### config.mk
export PLATFORM = asap7
export DESIGN_NAME = fp_alu_arbiter
export DESIGN_NICKNAME = d
export VERILOG_FILES = /design/src/rtl/fp_alu_pkg.sv /design/src/rtl/fp_alu_rr_arb.sv /design/src/rtl/fp_alu_arbiter.sv
export SDC_FILE = /design/constraint.sdc
export NUM_CORES = 1
export LEC_CHECK = 0
export BUFFER_PORTS_ARGS = -buffer_cell BUFx4_ASAP7_75t_R
export CAP_MARGIN = 20
export CORE_ASPECT_RATIO = 1.25
export CORE_MARGIN = 2
export CORE_UTILIZATION = 32
export CORNER = TC
export CTS_BUF_LIST = BUFx4_ASAP7_75t_R
export DETAILED_ROUTE_END_ITERATION = 8
export GPL_ROUTABILITY_DRIVEN = 0
export SLEW_MARGIN = 10
export SYNTH_ARGS = -nofsm -noshare
export SYNTH_HDL_FRONTEND = slang
export SYNTH_HIERARCHICAL = 1
export SYNTH_MINIMUM_KEEP_SIZE = 0
export SYNTH_SLANG_ARGS = --single-unit
### constraint.sdc
# times in ps, capacitances in fF
create_clock -name clk -period 310 [get_ports clk]
set_input_delay 15.5 -clock clk [delete_from_list [all_inputs] [get_ports clk]]
set_output_delay 15.5 -clock clk [all_outputs]
set_load 1 [all_outputs]
### src/rtl/fp_alu_pkg.sv
// Shared opcodes, constants and types for the FP ALU arbiter.
package fp_alu_pkg;

  localparam logic [2:0] OP_ADD = 3'b000;
  localparam logic [2:0] OP_SUB = 3'b001;
  localparam logic [2:0] OP_MUL = 3'b010;
  localparam logic [2:0] OP_DIV = 3'b011;

  localparam logic [31:0] QNAN = 32'h7FC0_0000;

  typedef enum logic [1:0] {
    StIdle,
    StHold,
    StResp
  } arb_state_e;

  typedef struct packed {
    logic exception;
    logic overflow;
    logic underflow;
  } fp_flags_t;

  function automatic logic op_is_legal(input logic [2:0] op);
    return op inside {OP_ADD, OP_SUB, OP_MUL, OP_DIV};
  endfunction

endpackage

### src/rtl/fp_alu_rr_arb.sv
// Two-way round-robin grant; the pointer moves to the non-owner on each accepted grant.
module fp_alu_rr_arb
  import fp_alu_pkg::*;
(
  input  logic       clk,
  input  logic       rst,
  input  logic [1:0] valid,
  input  logic       accept,
  output logic [1:0] grant
);

  logic ptr_q;

  always_comb begin
    grant = 2'b00;
    if (valid[ptr_q]) begin
      grant[ptr_q] = 1'b1;
    end else if (valid[~ptr_q]) begin
      grant[~ptr_q] = 1'b1;
    end
  end

  always_ff @(posedge clk) begin
    if (rst) begin
      ptr_q <= 1'b0;
    end else if (accept) begin
      ptr_q <= ~grant[1];
    end
  end

endmodule

### src/rtl/fp_alu_arbiter.sv
// Shares one combinational FP ALU between two requesters with a held multicycle settle window.
// Optional statistics counters are built when FP_ALU_ARB_STATS_EN is defined.
module fp_alu_arbiter
  import fp_alu_pkg::*;
#(
  parameter int unsigned SETTLE_CYCLES = 4
`ifdef FP_ALU_ARB_STATS_EN
  , parameter int unsigned CNT_W = 16
`endif
) (
  input  logic        clk,
  input  logic        rst,
  input  logic [1:0]  req_valid,
  output logic [1:0]  req_ready,
  input  logic [63:0] req_A,
  input  logic [63:0] req_B,
  input  logic [5:0]  req_operation,
  output logic [1:0]  rsp_valid,
  input  logic [1:0]  rsp_ready,
  output logic [31:0] rsp_Result,
  output logic        rsp_Exception,
  output logic        rsp_Overflow,
  output logic        rsp_Underflow,
  output logic [31:0] alu_A,
  output logic [31:0] alu_B,
  output logic [2:0]  alu_operation,
  input  logic [31:0] alu_Result,
  input  logic        alu_Exception,
  input  logic        alu_Overflow,
  input  logic        alu_Underflow
`ifdef FP_ALU_ARB_STATS_EN
  ,
  output logic [CNT_W-1:0] stat_ops0,
  output logic [CNT_W-1:0] stat_ops1,
  output logic [CNT_W-1:0] stat_exc
`endif
);

  localparam int unsigned CntW = (SETTLE_CYCLES > 1) ? $clog2(SETTLE_CYCLES) : 1;

  arb_state_e        state_q, state_d;
  logic              owner_q, owner_d;
  logic [CntW-1:0]   cnt_q, cnt_d;
  logic [31:0]       alu_a_q, alu_a_d, alu_b_q, alu_b_d;
  logic [2:0]        alu_op_q, alu_op_d;
  logic [31:0]       rsp_result_q, rsp_result_d;
  fp_flags_t         rsp_flags_q, rsp_flags_d;
  logic [1:0]        rsp_valid_q, rsp_valid_d;

  logic [1:0]  grant;
  logic        accept;
  logic        sel;
  logic [31:0] sel_a, sel_b;
  logic [2:0]  sel_op;
  logic        rsp_hs;

  fp_alu_rr_arb u_arb (
    .clk    (clk),
    .rst    (rst),
    .valid  (req_valid),
    .accept (accept),
    .grant  (grant)
  );

  assign req_ready = (state_q == StIdle) ? grant : 2'b00;
  assign accept    = |req_ready;
  assign sel       = grant[1];
  assign sel_a     = sel ? req_A[63:32] : req_A[31:0];
  assign sel_b     = sel ? req_B[63:32] : req_B[31:0];
  assign sel_op    = sel ? req_operation[5:3] : req_operation[2:0];
  // rsp_valid_q only ever carries the owner bit, so this is the owner's handshake.
  assign rsp_hs    = |(rsp_valid_q & rsp_ready);

  always_comb begin
    state_d      = state_q;
    owner_d      = owner_q;
    cnt_d        = cnt_q;
    alu_a_d      = alu_a_q;
    alu_b_d      = alu_b_q;
    alu_op_d     = alu_op_q;
    rsp_result_d = rsp_result_q;
    rsp_flags_d  = rsp_flags_q;
    rsp_valid_d  = 2'b00;
    unique case (state_q)
      StIdle: begin
        if (accept) begin
          owner_d = sel;
          if (op_is_legal(sel_op)) begin
            alu_a_d  = sel_a;
            alu_b_d  = sel_b;
            alu_op_d = sel_op;
            cnt_d    = CntW'(SETTLE_CYCLES - 1);
            state_d  = StHold;
          end else begin
            // Illegal opcodes never reach the ALU; answer with a quiet NaN.
            rsp_result_d = QNAN;
            rsp_flags_d  = '{exception: 1'b1, overflow: 1'b0, underflow: 1'b0};
            state_d      = StResp;
          end
        end
      end
      StHold: begin
        if (cnt_q == '0) begin
          rsp_result_d = alu_Result;
          rsp_flags_d  = '{exception: alu_Exception, overflow: alu_Overflow,
                           underflow: alu_Underflow};
          state_d      = StResp;
        end else begin
          cnt_d = cnt_q - CntW'(1);
        end
      end
      StResp: begin
        if (rsp_hs) begin
          state_d = StIdle;
        end else begin
          rsp_valid_d[owner_q] = 1'b1;
        end
      end
      default: state_d = StIdle;
    endcase
  end

  always_ff @(posedge clk) begin
    if (rst) begin
      state_q      <= StIdle;
      owner_q      <= 1'b0;
      cnt_q        <= '0;
      alu_a_q      <= '0;
      alu_b_q      <= '0;
      alu_op_q     <= '0;
      rsp_result_q <= '0;
      rsp_flags_q  <= '0;
      rsp_valid_q  <= 2'b00;
    end else begin
      state_q      <= state_d;
      owner_q      <= owner_d;
      cnt_q        <= cnt_d;
      alu_a_q      <= alu_a_d;
      alu_b_q      <= alu_b_d;
      alu_op_q     <= alu_op_d;
      rsp_result_q <= rsp_result_d;
      rsp_flags_q  <= rsp_flags_d;
      rsp_valid_q  <= rsp_valid_d;
    end
  end

  assign alu_A         = alu_a_q;
  assign alu_B         = alu_b_q;
  assign alu_operation = alu_op_q;
  assign rsp_valid     = rsp_valid_q;
  assign rsp_Result    = rsp_result_q;
  assign rsp_Exception = rsp_flags_q.exception;
  assign rsp_Overflow  = rsp_flags_q.overflow;
  assign rsp_Underflow = rsp_flags_q.underflow;

`ifdef FP_ALU_ARB_STATS_EN
  logic [CNT_W-1:0] ops0_q, ops1_q, exc_q;

  always_ff @(posedge clk) begin
    if (rst) begin
      ops0_q <= '0;
      ops1_q <= '0;
      exc_q  <= '0;
    end else if (rsp_hs) begin
      if (!owner_q && ops0_q != '1) ops0_q <= ops0_q + CNT_W'(1);
      if (owner_q && ops1_q != '1)  ops1_q <= ops1_q + CNT_W'(1);
      if (rsp_flags_q.exception && exc_q != '1) exc_q <= exc_q + CNT_W'(1);
    end
  end

  assign stat_ops0 = ops0_q;
  assign stat_ops1 = ops1_q;
  assign stat_exc  = exc_q;
`endif

endmodule

[Word level (Yosys, flattened, before mapping)]
Index checks and enable logic that the tools add are counted.
Storage, ports and cells
  output and inout bits: 106
  memory bits (writable): 0
  logic and storage cells: 83
  flip-flop bits (word level): 110
  memories: 0
  bits in latches: 0
  bits of input ports: 175
  memory bits (read-only): 0
Operators by class
  order comparisons: 6
  multipliers: 0
  shift-type cells: 0
  mux-type cells: 33
  divide/modulo/power cells: 0
  reduce and logical (&&, ||, !) cells: 16
  bitwise operators: 4
  equality and inequality tests: 11
  add/sub/neg operators: 1
Operator list (number)
  two-way mux 32 bit: 5
  case mux 32 bit (2 select lines): 1
  two-way mux 2 bit: 10
  two-way mux 3 bit: 4
  != test 2 bit, second input constant: 5
  AND reduction 4 bit: 2
  two-way mux 1 bit: 7
  equality test 3 x 2 -> 1 bit, second input constant: 2
  < comparator 1 x 2 -> 1 bit, second input constant: 3
  case mux 2 bit (3 select lines): 1
  case mux 3 bit (2 select lines): 1
  AND reduction 3 bit: 2
  logical NOT 2 bit: 2
  case mux 2 bit (2 select lines): 1
  nonzero test 4 bit: 1
  OR reduction 2 bit: 2
  OR reduction 4 bit: 1
  demux 1 bit (select 1 bit): 3
  equality test 3 x 1 -> 1 bit, second input constant: 1
  greater-or-equal comparator 1 bit, second input constant: 3
  logical AND 1 bit: 3
  logical NOT 3 bit: 1
  NOT 1 bit: 3
  bitwise AND 2 bit: 1
  other kinds (6): 6

[Longest topological paths before layout]
Gate-level depths: netlist of run 1.
  depth after elaboration: 13
  mapped depth: 11
  depth with buffers taken out: 7

[Hierarchy]
Netlist of run 1, hierarchy kept.
Modules (own cells, without submodules)
  fp_alu_arbiter: times used 1, seq. area each 31.784 um^2, area an instance 77.930 um^2, cells each 665
  fp_alu_rr_arb: times used 1, seq. area each 0.292 um^2, area an instance 1.064 um^2, cells each 8

[Worst setup path after synthesis of run 1]
No wires, ideal clock.
  path kind: register -> register
  start: register u_arb.ptr_q
  end: register rsp_result_q[30] (netlist: rsp_Result[30])
  required time: 303.2 ps
  data arrival time: 312.2 ps
  cell stages (with the launch flop): 10
  slack: -9.0 ps
  setup time: 6.8 ps
  buffers on the path: 2
  period minus slack after synthesis: 319.0 ps
  cells stage by stage: DFFHQNx1 -> NAND2x2 -> AND2x2 -> BUFx2 -> NAND2x1 -> OA211x2 -> OR3x2 -> BUFx6f -> OR3x1 -> OA211x2
On the way
  cells in the longest elaborated chain, start to end: 12
  elaborated cells on any way between the ends: 28
  classes of those cells: 4 x order compare; 5 x eq/ne; 12 x mux; 1 x bitwise; 6 x reduce/logical
Ends and longest elaborated chain
  from (decl): RTL line fp_alu_rr_arb.sv:12  | logic ptr_q;
  from (signal assigned): RTL line fp_alu_rr_arb.sv:27  | ptr_q <= ~grant[1];
  NOT 1 bit: RTL line fp_alu_rr_arb.sv:19  | grant[~ptr_q] = 1'b1;
  < comparator 1 x 2 -> 1 bit (implied by the code) / greater-or-equal comparator 1 bit (equally long branches): RTL line fp_alu_rr_arb.sv:19
  logical AND 1 bit (implied by the code): RTL line fp_alu_rr_arb.sv:19
  two-way mux 1 bit (implied by the code): RTL line fp_alu_rr_arb.sv:19
  demux 1 bit (select 1 bit): RTL line fp_alu_rr_arb.sv:19
  two-way mux 2 bit: RTL line fp_alu_rr_arb.sv:18  | end else if (valid[~ptr_q]) begin
  two-way mux 2 bit (*): RTL line fp_alu_rr_arb.sv:16  | if (valid[ptr_q]) begin
  via grant[1]: RTL line fp_alu_arbiter.sv:50  | logic [1:0] grant;
  two-way mux 3 bit: RTL line fp_alu_arbiter.sv:70  | assign sel_op = sel ? req_operation[5:3] : req_operation[2:0];
  equality test 3 x 1 -> 1 bit, or another cell as far along: RTL line fp_alu_pkg.sv:24  | return op inside {OP_ADD, OP_SUB, OP_MUL, OP_DIV};
  nonzero test 4 bit: RTL line fp_alu_pkg.sv:24
  != test 2 bit (no line)
  AND reduction 4 bit (no line) (*)
  to (signal assigned): RTL line fp_alu_arbiter.sv:141  | rsp_result_q <= rsp_result_d;
  to (decl): RTL line fp_alu_arbiter.sv:46  | logic [31:0] rsp_result_q, rsp_result_d;
The timed path passes the listed nets; every way through them passes the cells marked *. The select of a mux whose other input is x is not followed.
A chain may end at the register's enable or synchronous reset.

[Worst setup path in the final report of run 1]
  start: register u_arb.ptr_q
  end: register rsp_result_q[24] (netlist: rsp_Result[24])
Same word-level chain as after synthesis.

==> impl_metrics.yaml, run 1 <==
routing:
  final_antenna_net_count: 0
  vias: 6983
  drcViolationCount: 0
  drt-initial-drc-count: 146
  drtPass1Iterations: 4
  routed_via_density: 5.943
  finalWirelength_um: 2450
  routedWlPerCell_um: 2.085
status:
  status: "complete, no violations"
setup_path:
  critical_path_required_ps: 375
  ff2ff_path_depth: 8
  reg2reg_to: "rsp_Result[24]"
  cp_slowest_cell: "DFFHQNx1"
  startpoint_type: "register"
  r2r_start: "u_arb/ptr_q"
  path_class: "register to register"
  endpoint_kind: "register"
  reg2reg_slack_ps: 10
  critPathMaxFanout: 11
  critPathMaxStageDelay_ps: 66
  cp.arrival_ps: 366
  worstPathCellList: "NAND2x2 > AND2x4 > NAND2x1 > OA211x2 > OR3x2 > BUFx6f > OR3x1 > OA211x2"
  cpMostUsedCell: "OA211x2"
layout:
  postLayoutCoreUtil_pct: 49.34
  n_antenna_cell: 0
  design_area_sq_um: 119.2
  area_growth_pct: 50.94
  drive_gt1_share_pct: 60.55
  layout.nets: 1217
  stdcell_count: 1175
timing:
  period_minus_slack_ps: 300.4
  finalSetupTns_ps: 0
  fmax_ghz: 3.329
  finalSetupViolations: 0
  slew_violations: 0
  fin_skew_ps: 4.493
  hold_viol: 0
  tightestPinTransition_ps: 137.5
  relSlewSlack_pct: 57.02
  grt_setup_unrepaired: "false"
  min_period_over_period_pct: 96.91
place:
  port_buffers: 280
  postPlaceCellArea_sq_um: 109.8
  dp_cells: 1052
  dpl.hpwl_um: 1908
power:
  p_sw_uw: 459.5
  ir_worst_vdd_v: 0.003173
  cellPowerDensity_nw_per_um2: 12420
  switching_share_pct: 31.04
  finalPower_uw: 1481
  p_leak_uw: 0.1208
  p_clk_share_pct: 14.5
  p_int_uw: 1021
  pwr-share-comb_pct: 44.9
  power_frac_seq_pct: 40.6
logic_synthesis:
  syn_inst: 673
  synth_cell_type_count: 23
  synth_nets: 848
  synth-seq-cells: 110
  yosys_warnings: 33
  netlist_area_sq_um: 78.99
  syn_area_per_cell_sq_um: 0.1174
  synth.yosys.seq_area_share_pct: 40.61
flow_run:
  cap_violations: 0
worst_hold_path:
  min_to: "alu_B[9]"
  holdPathStages: 3
  worstHoldStart: "req_B[9]"
  hold_class: "input port to register"
clock_tree:
  postCtsSetupBuffers: 0
  cts_buffer_depth: 2
  cts_made_buffers: 9
  cts.reportedPaths.clkPinSlew_ps: 30
  cts.sinks: 110
  clk_latency_ps: 68
  ctsHtreeMaxLevel: 3
  cts_tree: "built"
  ctsRootBufferMaster: "BUFx4"
global_routing:
  overflow: 0
  grt_usage_pct: 7.377
  grt_pass1_vias: 6587
  grt_start_max_net_pins: 72
  grt_pass1_wl_um: 3623
die:
  dieArea_sq_um: 389.3
  start_util_pct: 32.69
  num_rows: 64
  die_h_um: 21.57
  core_area_sq_um: 241.7
  ioPinCount: 281
  die_w_um: 18.05
-- what timing repair did --
action                                  in CTS  in global routing
gates resized for setup                      0                  1
hold endpoints to repair                    81                 22
hold buffers                                85                 22
endpoints found under the setup margin       0                 55
-- layout by cell type (no fill, tap or decap) --
cell type,instances
AND2x2,92
AND2x4,3
AND3x1,29
AND4x1,2
AO21x1,68
AO21x2,1
AO22x1,1
AOI221x1,1
BUFx2,107
BUFx3,14
BUFx4,294
BUFx6f,8
DFFHQNx1,110
INVx1,113
INVx2,4
NAND2x1,70
NAND2x2,1
NAND3x1,1
NOR2x1,2
NOR3x1,1
OA211x2,77
OA21x2,29
OAI22x1,1
OR2x2,3
OR3x1,14
OR3x2,1
-- power groups by stage --
stage	sequential, uW	clock (uW)	combinational [uW]
floorplan	616	0	406
global placement	621	0	648
detailed placement	621	0	647
CTS	602	220	670
global route	606	232	703
finish	601	214	665
-- state kept, by name, summed over array words and instances (netlist names) --
| signal | count |
|---|---|
| rsp_Overflow | 1 |
| rsp_Result | 32 |
| cnt_q | 2 |
| rsp_Exception | 1 |
| state_q | 2 |
| rsp_valid | 2 |
| alu_A | 32 |
| u_arb/ptr_q | 1 |
| alu_B | 32 |
| alu_operation | 3 |
| rsp_Underflow | 1 |
| owner_q | 1 |
-- cell type report --
type	count	area (sq um)
sequential	110	32.08
fill	1301	122.4
timing repair buffer	409	38.77
clock buffer	14	1.429
multi-input combinational	397	38.05
inverter	115	5.059
clock inverter	2	0.1166
tap	128	3.732
-- worst max-delay path: cells and delay by family (launching register included) --
kind	cells	cell delay, ps
compound gates	2	74
buf+inv	1	25
flops	1	66
simple gates	5	129
-- kinds of logic (layout without fill, tap and decap cells) --
| group | Yosys count | in the layout | share of synthesized area, % |
|---|---|---|---|
| compound gates | 178 | 178 | 23.37 |
| buf+inv | 166 | 540 | 11.31 |
| flops | 110 | 110 | 40.61 |
| simple gates | 219 | 219 | 24.71 |
-- how the worst max path moves through the flow --
stage,endpoint,from
4_1_cts,rsp_Result[24],u_arb/ptr_q
2_1_floorplan,rsp_Result[30],u_arb/ptr_q
5_1_grt,alu_A[4],u_arb/ptr_q
6_report,rsp_Result[24],u_arb/ptr_q
3_3_place_gp,rsp_Result[25],u_arb/ptr_q
3_5_place_dp,rsp_Result[24],u_arb/ptr_q
-- synthesized netlist by cell type (all sizes together) --
cell type / count / area share, %
AND2: 95 / 11
AND3: 29 / 3.2
AND4: 2 / 0.26
AO21: 69 / 7.6
AO22: 1 / 0.17
AOI221: 1 / 0.26
BUF: 51 / 4.9
DFFHQN: 110 / 41
INV: 115 / 6.4
NAND2: 71 / 7.9
NAND3: 1 / 0.20
NOR2: 2 / 0.22
NOR3: 1 / 0.20
OA21: 29 / 3.7
OA211: 77 / 11
OAI22: 1 / 0.18
OR2: 3 / 0.33
OR3: 15 / 1.7
-- routing by layer --
metal	wire length [um]	up-vias	global-route usage [%]
M7	0	-	0
M5	231	2	3.926
M1	-	2903	-
M2	869	3491	14.01
M3	1085	408	14.18
M4	264	179	4.227
M6	0	0	0
-- metrics by stage --
step                worst slack [ps]  hold WS, ps
detailed placement             6.866        41.01
global route                  0.3563    0.0007425
floorplan                      1.394        10.83
finish                         9.592        4.299
global placement               11.53        39.95
CTS                            2.059      0.01045
Note: power is estimated with default switching activity, not from simulation.
==> run 2, diff against run 1 <==
--- a/config.mk
+++ b/config.mk
@@ -7,6 +7,8 @@
 export LEC_CHECK = 0
 export BUFFER_PORTS_ARGS = -buffer_cell BUFx4_ASAP7_75t_R
 export CAP_MARGIN = 20
+export CELL_PAD_IN_SITES_DETAIL_PLACEMENT = 1
+export CELL_PAD_IN_SITES_GLOBAL_PLACEMENT = 1
 export CORE_ASPECT_RATIO = 1.25
 export CORE_MARGIN = 2
 export CORE_UTILIZATION = 32
@@ -14,6 +16,7 @@
 export CTS_BUF_LIST = BUFx4_ASAP7_75t_R
 export DETAILED_ROUTE_END_ITERATION = 8
 export GPL_ROUTABILITY_DRIVEN = 0
+export PLACE_DENSITY_LB_ADDON = 0.1
 export SLEW_MARGIN = 10
 export SYNTH_ARGS = -nofsm -noshare
 export SYNTH_HDL_FRONTEND = slang
==> run 2 against run 1 <==
Net effect: design area rose by 0.72%; clock-buffer cell count fell by 5; largest power group unchanged; clock skew rose by 1.9 ps; sequential power barely moved; clock power barely moved; via count rose by 4.9%.
==> impl_metrics.yaml, run 2 (same netlist as run 1, synthesis figures left out) <==
setup_path:
  critPathMaxFanout: 11
  startpoint: "u_arb/ptr_q"
  path_class: "register to register"
  reg2reg_slack_ps: 4
  ff2ff_path_depth: 8
  critical_path_required_ps: 377
  endpoint_kind: "register"
  startpoint_type: "register"
  r2r_start: "u_arb/ptr_q"
  cp.arrival_ps: 373
  reg2reg_to: "rsp_Result[26]"
place:
  dpl.hpwl_um: 2038
  place_ws_ps: 2.433
  port_buffers: 280
  postPlaceCellArea_sq_um: 109.2
timing:
  period_minus_slack_ps: 305.9
  hold_ws_ps: 3.669
  finalSetupViolations: 0
  slew_violations: 0
  grt_setup_unrepaired: "true"
  layout_setup_ws_ps: 4.084
  min_period_over_period_pct: 98.68
  fin_skew_ps: 6.428
  fmax_ghz: 3.269
  relSlewSlack_pct: 63.45
  tightestPinTransition_ps: 117.0
  hold_viol: 0
routing:
  drcViolationCount: 0
  drt-initial-drc-count: 149
  routed_via_density: 6.179
  routedWlPerCell_um: 2.318
  final_antenna_net_count: 0
  finalWirelength_um: 2749
  vias: 7328
  drtPass1Iterations: 4
die:
  ioPinCount: 281
  core_area_sq_um: 241.7
  start_util_pct: 32.69
  die_w_um: 18.05
  die_h_um: 21.57
  num_rows: 64
  dieArea_sq_um: 389.3
clock_tree:
  cts.sinks: 110
  cts_buffer_depth: 2
  clk_latency_ps: 69
  cts.reportedPaths.clkPinSlew_ps: 34
  cts_tree: "built"
  cts_made_buffers: 9
  ctsRootBufferMaster: "BUFx4"
  ctsHtreeMaxLevel: 3
layout:
  n_antenna_cell: 0
  final_common_cell: "BUFx4"
  postLayoutCoreUtil_pct: 49.69
  design_area_sq_um: 120.1
  layout.nets: 1228
  drive_gt1_share_pct: 60.96
  layout_common_cells: "289 x BUFx4, 123 x BUFx2, 113 x INVx1"
  area_growth_pct: 52.03
power:
  ir_worst_vdd_v: 0.003451
  power_frac_seq_pct: 40.6
  p_leak_uw: 0.1215
  pwr-share-comb_pct: 44.9
  p_sw_uw: 484.9
  cellPowerDensity_nw_per_um2: 12330
  switching_share_pct: 32.74
  p_clk_share_pct: 14.4
  p_int_uw: 996.2
global_routing:
  grt_usage_pct: 8.187
  overflow: 0
  grt_pass1_wl_um: 4004
  grt_start_max_net_pins: 46
  grt_pass1_vias: 7349
status:
  status: "complete, no violations"
worst_hold_path:
  holdPathStages: 3
  worstHoldStart: "req_A[5]"
  hold_class: "input port to register"
  min_to: "alu_A[5]"
flow_run:
  cap_violations: 0
[run 2: cell count changes in the layout (fill, tap and decap cells not counted), sizes merged]
cell  delta
BUF      +6
INV      +5
[run 2: cell type report]
type | count | area, sq um
fillers | 1758 | 121.6
repair buffers | 420 | 39.64
multi-input cells | 397 | 38.05
flip-flops and latches | 110 | 32.08
inverters | 115 | 5.059
well taps | 128 | 3.732
clock buffers | 9 | 0.9185
clock inverters | 7 | 0.6124
[run 2: power by group through the flow]
| stage | sequential (uW) | combinational [uW] | clock, uW |
|---|---|---|---|
| after floorplan | 616 | 406 | 0 |
| after global placement | 621 | 630 | 0 |
| after detailed placement | 622 | 636 | 0 |
| after CTS | 603 | 665 | 218 |
| after global routing | 607 | 703 | 230 |
| final | 602 | 666 | 214 |
[run 2: routing by layer]
| metal | up-vias | wire (um) | GRT usage [%] |
|---|---|---|---|
| M6 | 0 | 0 | 0 |
| M2 | 3791 | 926 | 14.60 |
| M3 | 444 | 1257 | 16.66 |
| M5 | 0 | 219 | 3.885 |
| M1 | 2925 | - | - |
| M4 | 168 | 345 | 4.984 |
| M7 | - | 0 | 0 |
[run 2: worst max path at each step]
stage	endpoint	slack, ps
3_3_place_gp	rsp_Result[24]	8
6_report	rsp_Result[26]	4
2_1_floorplan	rsp_Result[30]	1
3_5_place_dp	rsp_Result[26]	2
5_1_grt	alu_B[0]	-2
4_1_cts	req_ready[1]	2
[run 2: critical path, stage by stage, from the launching register on]
cell	delay, ps
DFFHQNx1	67
NAND2x2	21
AND2x4	26
NAND2x1	10
OA211x2	43
OR3x2	42
BUFx6f	24
OR3x1	30
OA211x2	36
[run 2: through the flow]
step	setup TNS (ps)	std cells	power (uW)
after global placement	0	1045	1251
after CTS	0	1161	1486
after detailed placement	0	1045	1258
after global routing	-3.543	1186	1539
after floorplan	0	673	1023
final	0	1186	1481
[run 2: repair_timing]
| action | CTS | global route |
|---|---|---|
| gates resized for setup | 1 | 4 |
| pin swaps | 0 | 3 |
| endpoints found under the hold margin | 80 | 24 |
| cloned | 0 | 0 |
| hold buffers | 99 | 24 |
| endpoints found under the setup margin | 10 | 43 |
| setup buffers | 1 | 1 |
==> run 3, diff against run 2 <==
--- a/config.mk
+++ b/config.mk
@@ -16,7 +16,8 @@
 export CTS_BUF_LIST = BUFx4_ASAP7_75t_R
 export DETAILED_ROUTE_END_ITERATION = 8
 export GPL_ROUTABILITY_DRIVEN = 0
-export PLACE_DENSITY_LB_ADDON = 0.1
+export PLACE_DENSITY = 0.8
+export REMOVE_ABC_BUFFERS = 1
 export SLEW_MARGIN = 10
 export SYNTH_ARGS = -nofsm -noshare
 export SYNTH_HDL_FRONTEND = slang
==> run 3 against run 2 <==
Net effect: critical path depth rose by 1; clock power barely moved; maximum frequency barely moved; largest power group unchanged.
==> impl_metrics.yaml, run 3 (same netlist as run 1, synthesis figures left out) <==
timing:
  hold_viol: 0
  tightestPinTransition_ps: 129.2
  grt_setup_unrepaired: "true"
  fmax_ghz: 3.268
  period_minus_slack_ps: 306.0
  relSlewSlack_pct: 59.62
  finalSetupViolations: 0
  slew_violations: 0
  fin_skew_ps: 6.129
  layout_setup_ws_ps: 4.010
  min_period_over_period_pct: 98.71
setup_path:
  startpoint: "u_arb/ptr_q"
  r2r_start: "u_arb/ptr_q"
  ff2ff_path_depth: 9
  path_class: "register to register"
  cp.arrival_ps: 364
  critPathMaxFanout: 8
  startpoint_type: "register"
  critical_path_required_ps: 368
  endpoint_kind: "register"
layout:
  n_fill_cell: 1754
  multi_input_area_sq_um: 38.23
  stdcell_count: 1195
  final_common_cell: "BUFx4"
  drive_gt1_share_pct: 61.39
  layout_common_cells: "290 x BUFx4, 120 x BUFx2, 113 x INVx1"
  postLayoutCoreUtil_pct: 50.40
  area_growth_pct: 54.19
  n_antenna_cell: 0
  layout.nets: 1237
  seqCellArea_sq_um: 32.08
global_routing:
  grt_pass1_vias: 7241
  overflow: 0
  m4_usage_pct: 6.790
  grt-busiest-layer: "M2"
  grt_usage_pct: 8.369
  m2_usage_pct: 15.74
  gr-usage-m3_pct: 15.42
  grt_start_max_net_pins: 49
  grt_pass1_wl_um: 4085
die:
  dieArea_sq_um: 389.3
  die_w_um: 18.05
  ioPinCount: 281
  core_area_sq_um: 241.7
  num_rows: 64
  die_h_um: 21.57
  start_util_pct: 32.69
power:
  p_sw_uw: 500.2
  p_clk_share_pct: 14.2
  power_frac_seq_pct: 39.5
  cellPowerDensity_nw_per_um2: 12520
  p_int_uw: 1025
  ir_worst_vdd_v: 0.003490
  switching_share_pct: 32.80
  pwr-share-comb_pct: 46.3
  p_leak_uw: 0.1243
worst_hold_path:
  hold_class: "input port to register"
  worstHoldStart: "alu_Result[8]"
  holdPathStages: 4
flow_run:
  cap_violations: 0
routing:
  final_antenna_net_count: 0
  drt-initial-drc-count: 121
  drcViolationCount: 0
  drtPass1Iterations: 4
  routed_via_density: 6.142
  vias: 7340
  routedWlPerCell_um: 2.365
  finalWirelength_um: 2826
place:
  dpl.hpwl_um: 2062
  port_buffers: 280
  place_ws_ps: 7.205
  dp_cells: 1054
clock_tree:
  ctsRootBufferMaster: "BUFx4"
  clk_latency_ps: 69
  ctsHtreeMaxLevel: 3
  cts.reportedPaths.clkPinSlew_ps: 34
  cts_made_buffers: 9
  cts.sinks: 110
  cts_tree: "built"
  cts_buffer_depth: 2
status:
  status: "complete, no violations"
run 3: cell count changes in the layout (fill, tap and decap cells not counted), sizes merged:
cell     previous run  this run
CKINVDC             0         1
OR3                15        16
INV               122       121
BUF               429       437
run 3: stage by stage:
step                hold WS [ps]  area [sq um]  total power, uW  setup TNS, ps
global route             0.04213         121.8             1582         -2.427
global placement           39.70         110.1             1266              0
floorplan                  10.83         75.09             1030         -52847
CTS                       0.2240         119.7             1505              0
finish                     4.135         121.8             1525              0
detailed placement         40.53         110.1             1271              0
run 3: final cells by class:
cell class	count	share of cell area, %
repair buffers	428	33.62
clock inverters	7	0.6823
well taps	128	3.064
inverters	115	4.154
clock buffers	9	0.7541
flip-flops and latches	110	26.33
multi-input cells	398	31.39
run 3: worst paths after layout:
check / to / slack [ps]
worst max-delay path: rsp_Result[9] / 4
worst min-delay path: rsp_Result[8] / 4
worst max register to register: rsp_Result[9] / 4
worst min register to register: rsp_valid[0] / 62
run 3: power groups by stage:
| stage | registers (uW) | clock network [uW] | logic, uW |
|---|---|---|---|
| floorplan | 619 | 0 | 411 |
| global placement | 620 | 0 | 645 |
| detailed placement | 621 | 0 | 650 |
| CTS | 602 | 222 | 681 |
| global route | 607 | 233 | 742 |
| finish | 603 | 217 | 705 |
run 3: layer usage:
metal  vias up  wire [um]
M1        2944          -
M6           0          0
M2        3786        963
M4         132        464
M7           -          0
M3         476       1219
M5           2        178
run 3: repair_timing:
item,CTS,global route
resized for setup,1,15
endpoints found under the setup margin,2,51
hold endpoints to repair,99,13
pin swaps,1,1
setup buffers,0,2
gates cloned,1,3
hold buffers,106,13
run 3: critical path, stage by stage, from the launching register on:
cell,delay [ps]
DFFHQNx1,67
NAND2x2,20
AND2x2,33
NAND2x1,11
OA211x2,41
BUFx3,24
NOR3x2,18
BUFx3,30
AND3x1,27
OA21x2,22
